### config.mk
export PLATFORM = ihp-sg13g2
export DESIGN_NAME = fetch_stage_flat
export DESIGN_NICKNAME = d
export VERILOG_FILES = /design/src/rtl/fetch_pkg.sv /design/src/rtl/fetch_if.sv /design/src/rtl/fetch_pc_reg.sv /design/src/rtl/fetch_stage.sv /design/src/flat_wrapper.sv
export SDC_FILE = /design/constraint.sdc
export NUM_CORES = 1
export LEC_CHECK = 0
export BUFFER_PORTS_ARGS = -buffer_cell sg13g2_buf_2
export CORE_AREA = 24 24 190 193
export DETAILED_ROUTE_END_ITERATION = 8
export DIE_AREA = 0 0 214 217
export SYNTH_ARGS = -nofsm -noshare
export SYNTH_HDL_FRONTEND = slang
export SYNTH_SLANG_ARGS = --single-unit
### constraint.sdc
create_clock -name clk -period 3.1 [get_ports clk]
set_input_delay 0.155 -clock clk [delete_from_list [all_inputs] [get_ports clk]]
set_output_delay 0.155 -clock clk [all_outputs]
set_load 0.1 [all_outputs]
### src/rtl/fetch_pkg.sv
// Shared types and default constants for the instruction fetch stage.
package fetch_pkg;

   typedef logic [31:0] word_t;

   typedef enum logic {
      IDLE = 1'b0,
      RUN  = 1'b1
   } state_t;

   localparam word_t RESET_PC_DEF = 32'h0000_0000;
   localparam word_t PC_INC_DEF   = 32'd1;

endpackage

### src/rtl/fetch_if.sv
// Fetch stage bus: redirect input, instruction-memory port and IF/ID output handshake.
interface fetch_if;
   import fetch_pkg::*;

   logic  redirect_valid;
   word_t redirect_pc;
   word_t imem_addr;
   word_t imem_data;
   logic  out_valid;
   logic  out_ready;
   word_t out_instr;
   word_t out_pc;
   word_t out_pc_next;

   modport master (
      input  redirect_valid, redirect_pc, imem_data, out_ready,
      output imem_addr, out_valid, out_instr, out_pc, out_pc_next
   );

   modport slave (
      output redirect_valid, redirect_pc, imem_data, out_ready,
      input  imem_addr, out_valid, out_instr, out_pc, out_pc_next
   );

endinterface

### src/rtl/fetch_pc_reg.sv
// Program counter register: async reset to RESET_PC, load has priority over increment.
module fetch_pc_reg
   import fetch_pkg::*;
#(
   parameter word_t RESET_PC = RESET_PC_DEF,
   parameter word_t PC_INC   = PC_INC_DEF
) (
   input  logic  clk,
   input  logic  rst,
   input  logic  load_i,
   input  word_t load_pc_i,
   input  logic  en_i,
   output word_t pc_o
);

   word_t pc_q, pc_d;

   // Increment wraps modulo 2^32 with no carry out.
   always_comb begin
      pc_d = pc_q;
      if (load_i) begin
         pc_d = load_pc_i;
      end else if (en_i) begin
         pc_d = pc_q + PC_INC;
      end
   end

   always_ff @(posedge clk or posedge rst) begin
      if (rst) begin
         pc_q <= RESET_PC;
      end else begin
         pc_q <= pc_d;
      end
   end

   assign pc_o = pc_q;

endmodule

### src/rtl/fetch_stage.sv
// Instruction fetch stage: PC, one-entry IF/ID output register and IDLE/RUN control.
// Defining FETCH_CNT_EN adds output fetch_count, the number of accepted output transfers.
module fetch_stage
   import fetch_pkg::*;
#(
   parameter word_t RESET_PC = RESET_PC_DEF,
   parameter word_t PC_INC   = PC_INC_DEF
) (
   input  logic    clk,
   input  logic    rst,
   fetch_if.master bus
`ifdef FETCH_CNT_EN
   ,
   output word_t   fetch_count
`endif
);

   state_t state_q, state_d;
   logic   valid_q, valid_d;
   word_t  instr_q, instr_d;
   word_t  opc_q, opc_d;
   word_t  opcn_q, opcn_d;
   word_t  pc;
   logic   fetch;

   fetch_pc_reg #(
      .RESET_PC (RESET_PC),
      .PC_INC   (PC_INC)
   ) u_pc (
      .clk       (clk),
      .rst       (rst),
      .load_i    (bus.redirect_valid),
      .load_pc_i (bus.redirect_pc),
      .en_i      (fetch),
      .pc_o      (pc)
   );

   always_comb begin
      state_d = state_q;
      valid_d = valid_q;
      instr_d = instr_q;
      opc_d   = opc_q;
      opcn_d  = opcn_q;
      fetch   = 1'b0;
      // Redirect flushes the output and suppresses the fetch, whatever the state.
      if (bus.redirect_valid) begin
         state_d = RUN;
         valid_d = 1'b0;
      end else if (state_q == IDLE) begin
         state_d = RUN;
      end else if (!valid_q || bus.out_ready) begin
         fetch   = 1'b1;
         valid_d = 1'b1;
         instr_d = bus.imem_data;
         opc_d   = pc;
         opcn_d  = pc + PC_INC;
      end
   end

   always_ff @(posedge clk or posedge rst) begin
      if (rst) begin
         state_q <= IDLE;
         valid_q <= 1'b0;
         instr_q <= '0;
         opc_q   <= '0;
         opcn_q  <= '0;
      end else begin
         state_q <= state_d;
         valid_q <= valid_d;
         instr_q <= instr_d;
         opc_q   <= opc_d;
         opcn_q  <= opcn_d;
      end
   end

   assign bus.imem_addr   = pc;
   assign bus.out_valid   = valid_q;
   assign bus.out_instr   = instr_q;
   assign bus.out_pc      = opc_q;
   assign bus.out_pc_next = opcn_q;

`ifdef FETCH_CNT_EN
   word_t cnt_q, cnt_d;

   // A transfer counts even when a redirect flushes the same cycle.
   assign cnt_d = (valid_q && bus.out_ready) ? cnt_q + 32'd1 : cnt_q;

   always_ff @(posedge clk or posedge rst) begin
      if (rst) begin
         cnt_q <= '0;
      end else begin
         cnt_q <= cnt_d;
      end
   end

   assign fetch_count = cnt_q;
`endif

endmodule

### src/flat_wrapper.sv
// flat-port wrapper written by rule: the top's interface ports become plain ports
module fetch_stage_flat import fetch_pkg::*;
#(
   parameter word_t RESET_PC = RESET_PC_DEF,
   parameter word_t PC_INC   = PC_INC_DEF
)
  (clk, rst, bus_redirect_valid, bus_redirect_pc, bus_imem_data, bus_out_ready, bus_imem_addr, bus_out_valid, bus_out_instr, bus_out_pc, bus_out_pc_next);
  fetch_if bus_i ();
  input  logic clk;
  input  logic rst;
  input wire logic [$bits(bus_i.redirect_valid)-1:0] bus_redirect_valid;
  input wire logic [$bits(bus_i.redirect_pc)-1:0] bus_redirect_pc;
  input wire logic [$bits(bus_i.imem_data)-1:0] bus_imem_data;
  input wire logic [$bits(bus_i.out_ready)-1:0] bus_out_ready;
  output wire logic [$bits(bus_i.imem_addr)-1:0] bus_imem_addr;
  output wire logic [$bits(bus_i.out_valid)-1:0] bus_out_valid;
  output wire logic [$bits(bus_i.out_instr)-1:0] bus_out_instr;
  output wire logic [$bits(bus_i.out_pc)-1:0] bus_out_pc;
  output wire logic [$bits(bus_i.out_pc_next)-1:0] bus_out_pc_next;
  assign bus_i.redirect_valid = bus_redirect_valid;
  assign bus_i.redirect_pc = bus_redirect_pc;
  assign bus_i.imem_data = bus_imem_data;
  assign bus_i.out_ready = bus_out_ready;
  assign bus_imem_addr = bus_i.imem_addr;
  assign bus_out_valid = bus_i.out_valid;
  assign bus_out_instr = bus_i.out_instr;
  assign bus_out_pc = bus_i.out_pc;
  assign bus_out_pc_next = bus_i.out_pc_next;
  fetch_stage #(.RESET_PC(RESET_PC), .PC_INC(PC_INC)) u_core (.clk(clk), .rst(rst), .bus(bus_i));
endmodule
* After elaboration in Yosys (flattened, before gate mapping) *
Cells that the tools add are included.
W data, S select, Z words.

storage, ports and cells
  input port bits = 68
  output and inout port bits = 129
  register bits after elaboration = 130

operators by class
  add/subtract/negate cells = 1
  muxes and demuxes = 8
  bitwise logic cells = 1
  reductions and logical operators = 7

operators by type and width
  cell                     number
  $mux W32                 2
  $add A32 B1 Y32 const B  1
  $mux W1                  6
  $reduce_bool A2 Y1       3
  $reduce_and A3 Y1        1
  $reduce_and A2 Y1        1
  $logic_not A1 Y1         1
  $logic_or A1 B1 Y1       1
  $not A1 Y1               1

* Logic depth before layout (Yosys ltp) *
  word-level depth = 7
  mapped depth = 8

* Hierarchy *
A second synthesis with hierarchy kept.

unflattened totals
  cell total of the unflattened synthesis = 608
  area total of the unflattened synthesis = 11479.6 sq um

by module, submodules not included
  module        sequential area each (sq um)  times used  area an instance (sq um)  cells an instance
  fetch_stage   4800.9                        1           8288.1                    413
  fetch_pc_reg  1567.6                        1           3191.5                    195

* Worst setup path before layout *
OpenSTA, ideal clock, no wires.

  path type = register -> register
  start point = register u_core.u_pc.pc_q[4] (netlist: u_core.u_pc.pc_o[4])
  end point = register u_core.u_pc.pc_q[31] (netlist: u_core.u_pc.pc_o[31])
  stages on the path, launching flop included = 9
  arrival time = 1.636 ns
  data required time = 2.970 ns
  period minus slack after synthesis = 1.766 ns
  setup time = 0.130 ns
  path slack = 1.334 ns
  path through = dfrbpq_1 > buf_8 > nand4_1 > buf_4 > nor4_2 > buf_8 > nand4_1 > xor2_1 > o21ai_1

on the way
  word-level cells in the longest chain between the ends = 3

RTL lines
  element                   RTL line            source
  start: declaration        fetch_pc_reg.sv:16  word_t pc_q, pc_d;
  start signal: assignment  fetch_pc_reg.sv:32  pc_q <= pc_d;
  $add A32 B1 Y32           fetch_pc_reg.sv:24  pc_d = pc_q + PC_INC;
  $mux W32                  fetch_pc_reg.sv:23  end else if (en_i) begin
  $mux W32                  fetch_pc_reg.sv:21  if (load_i) begin

No other way between the ends. The select of a mux whose other input is x is not followed.
A chain may end at the register's enable or synchronous reset.

* Worst setup path in the final report *
  start point = register u_core.valid_q (netlist: u_core.bus.out_valid)
  end point = register u_core.opcn_q[23] (netlist: u_core.bus.out_pc_next[23])

on the way
  word-level cells in the longest chain between the ends = 3

RTL lines
  element                      RTL line           source
  start: declaration           fetch_stage.sv:19  logic valid_q, valid_d;
  start signal: assignment     fetch_stage.sv:69  valid_q <= valid_d;
  $logic_not A1 Y1             fetch_stage.sv:51  end else if (!valid_q || bus.out_ready) begin
  $logic_or A1 B1 Y1           fetch_stage.sv:51
  $reduce_and A3 Y1 (no line)  -
  end signal: assignment       fetch_stage.sv:72  opcn_q <= opcn_d;
  end: declaration             fetch_stage.sv:22  word_t opcn_q, opcn_d;

No other way between the ends.

==> impl_metrics.csv <==
group,metric,value,unit
sta,tightest_slew,1.05,ns
critical_path,r2r-end,"u_core.bus.out_pc_next[23]",
cells_and_area,final_common_cell,"buf_2",
placement,portBuffers,196,
pwr,seqPwrFrac,42.3,%
pwr,combPwrFrac,24.2,%
yosys,synthSimpleGateAreaFrac,12.0,%
sta,rsz0062_at_grt,"false",
sta,maxSlewHeadroom,57.9,%
global_route,grt_use_total,7.89,%
clock_tree,clkSinkCount,130,
pwr,p_sw,1920,uW
sta,hold_violations,0,
critical_path,crit_top_cell,"buf_1",
detailed_routing,avgRoutedWirePerCell,31.6,um
critical_path,timing.rr.start,"u_core.bus.out_valid",
die,die_x,214,um
yosys,synth_xor_xnor_area_share,8.42,%
pwr,sw_frac_of_total,30.0,%
sta,maxSlewViolCount,0,
detailed_routing,vias,5016,
placement,dpl.cell_count,749,
placement,gp_congestion,0.598,
yosys,synth.cell_area,10900,um2
clock_tree,cts-root-buf,"buf_8",
detailed_routing,wl_metal2,15000,um
clock_tree,cts_inserted_buffers,49,
yosys,synthMuxAreaShare,10.7,%
die,die_h,217,um
clock_tree,htreeDepth,5,
sta,finalSetupTns,0,ns
sta,max_freq,496,MHz
detailed_routing,route.detailed.drc,0,
yosys,synth_compound_area_share,5.43,%
sta,finalSetupViolCount,0,
critical_path,crit_chain,"nor2b_1 > nor3_1 > buf_8 > buf_1 > buf_1 > nor2_1 > a21oi_1",
placement,placed_cell_area,12700,um2
cells_and_area,final_layout_size_suffix_gt1_share,29.3,%
die,row_count,44,
pwr,internal-power,4470,uW
cells_and_area,mostFrequentLayoutCells,"buf_2, dfrbpq_1, dlygate4sd3_1",
global_route,grt_pass1_wl,40800,um
critical_path,critPathMaxFanout,8,
yosys,synth_area_per_cell,20.5,um2
pwr,clockPowerShare,33.6,%
cells_and_area,num-fill-cells,1409,
clock_tree,path_clk_slew,0.02,ns
cells_and_area,antennaDiodeCount,0,
yosys,yosys_register_bits,130,
detailed_routing,firstDrtPassIters,4,
hold_path,hp-class,"in -> async",
critical_path,cp.arrival,2.25,ns
clock_tree,clock_path_buffers,3,
clock_tree,postCtsResizedCells,0,
cells_and_area,synthToLayoutAreaGrowth,41.3,%
clock_tree,cts_tree,"built",
detailed_routing,wl_metal3,11700,um
die,taps,0,
die,start_util,39.4,%
detailed_routing,drt_iter0_markers,304,
critical_path,r2r_cells,7,
sta,drv_fanout,1,
critical_path,required,3.33,ns
job,maxCapViolCount,0,
die,ios,197,
sta,whs,0.122,ns
cells_and_area,nNetsFinal,935,
yosys,yosys_warnings,1,
detailed_routing,metal4_wirelength,682,um
global_route,overflow,0,
yosys,ys_types,24,
critical_path,crit_type,"reg -> reg",
pwr,leakagePower,0.903,uW
cells_and_area,fin_area,15300,um2
detailed_routing,ant_nets,0,
sta,period_needed,2.02,ns
die,design.core.area,27500,um2
sta,fin_worst_skew,0.00698,ns
global_route,grt_pass1_vias,5389,
critical_path,cp_slowest_stage_delay,0.82,ns
detailed_routing,wl,27400,um
critical_path,start_kind,"flop",
clock_tree,insertion_delay,0.37,ns
cells_and_area,final_cells,867,
yosys,synth_cells,531,
yosys,synth-seq-area-share,58.6,%
critical_path,slowest_stage,"nor3_1",
status,status,"finished with violations",
detailed_routing,drt-vias-per-instance,5.79,
yosys,synth_comb_area_leader,"simple AND/OR/NAND/NOR gates",
critical_path,rrSetupSlack,1.08,ns
status,violations,"fanout limit",
pwr,powerDensity,416,nW/um2
critical_path,crit_path_end_kind,"flop",
die,die_area,46400,um2
sta,post-route-period-util,65.1,%
placement,dp_hpwl,20600,um
pwr,vdd_drop_max,6500,uV
global_route,grt_start_max_net_pins,17,
global_route,antenna_found_initial,0,
yosys,syn_nets,599,
-- stage by stage --
stage          power (uW)  setup WS [ns]  util (%)
3_3_place_gp         4200           1.15      46.2
4_1_cts              6430           1.06      55.7
5_1_grt              6580          0.903      55.7
2_1_floorplan        3880          0.515         -
3_5_place_dp         4210           1.09      46.2
6_report             6390           1.08      55.7
-- flip-flops by register name (all words and copies together) (netlist names) --
name / cells
u_core.bus.out_valid: 1
u_core.state_q: 1
u_core.u_pc.pc_o: 32
u_core.bus.out_pc: 32
u_core.bus.out_pc_next: 32
u_core.bus.out_instr: 32
-- kinds of logic after synthesis --
family | after synthesis
compound gates | 65
xor+xnor | 63
buf+inv | 56
flops | 130
mux | 64
other cells | 1
simple gates | 152
-- worst max path at each step --
stage                                     from                          to  slack (ns)  depth (start not counted)
after detailed placement   u_core.u_pc.pc_o[8]        u_core.u_pc.pc_o[28]        1.09                          7
after global routing      u_core.u_pc.pc_o[10]        u_core.u_pc.pc_o[28]        0.90                          7
after CTS                 u_core.bus.out_valid  u_core.bus.out_pc_next[23]        1.06                          7
final                     u_core.bus.out_valid  u_core.bus.out_pc_next[23]        1.08                          7
after floorplan                            rst     u_core.bus.out_instr[0]        0.51                          1
after global placement    u_core.bus.out_valid  u_core.bus.out_pc_next[23]        1.15                          7
-- critical path, delay by kind of cell (launching register included) --
kind,cells,cell delay [ns]
flip-flops,1,0.18
AO/OA/AOI/OAI,1,0.07
AND/OR/NAND/NOR,3,1.01
buffers and inverters,3,0.62
-- timing repair --
item                                   in CTS  in global routing
hold buffers                               67                  0
endpoints found under the hold margin      64                  0
setup buffers                               0                  0
-- layout make-up --
cell class,count,area (um2),area share [%]
clock buffers,49,1500,9.80
clock inverters,2,10.9,0.0709
inverters,7,38.1,0.248
multi-input cells,344,3970,25.9
flip-flops and latches,130,6370,41.5
tie cells,1,7.26,0.0473
repair buffers,334,3440,22.4
-- synthesized netlist by cell type --
master	n	area share, %
a21oi_1	33	2.8
and2_1	3	0.25
and3_1	4	0.47
and4_1	2	0.27
buf_1	36	2.4
buf_2	6	0.50
buf_4	1	0.13
buf_8	6	1.3
dfrbpq_1	130	59
inv_1	7	0.35
mux2_1	64	11
nand2_1	52	3.5
nand3_1	27	2.3
nand4_1	17	1.7
nor2_1	37	2.5
nor2b_1	1	0.084
nor3_1	5	0.42
nor3_2	1	0.15
nor4_1	1	0.10
nor4_2	2	0.40
o21ai_1	32	2.7
tiehi	1	0.067
xnor2_1	14	1.9
xor2_1	49	6.5
-- per-layer routing --
layer	vias to the layer above	global-route usage [%]	part of all wire, %
Metal5	-	0	0.0073
Metal4	3	0.338	2.5
Metal3	96	12.2	43
Metal2	2339	19.8	55
Metal1	2578	-	-
-- power groups by stage --
stage / Clock, uW / Sequential [uW] / Combinational [uW]
global route: 2260 / 2730 / 1600
floorplan: 0 / 3620 / 258
detailed placement: 0 / 2710 / 1500
finish: 2140 / 2700 / 1540
CTS: 2170 / 2700 / 1550
global placement: 0 / 2700 / 1500
Power figures use the tool's default switching activity.
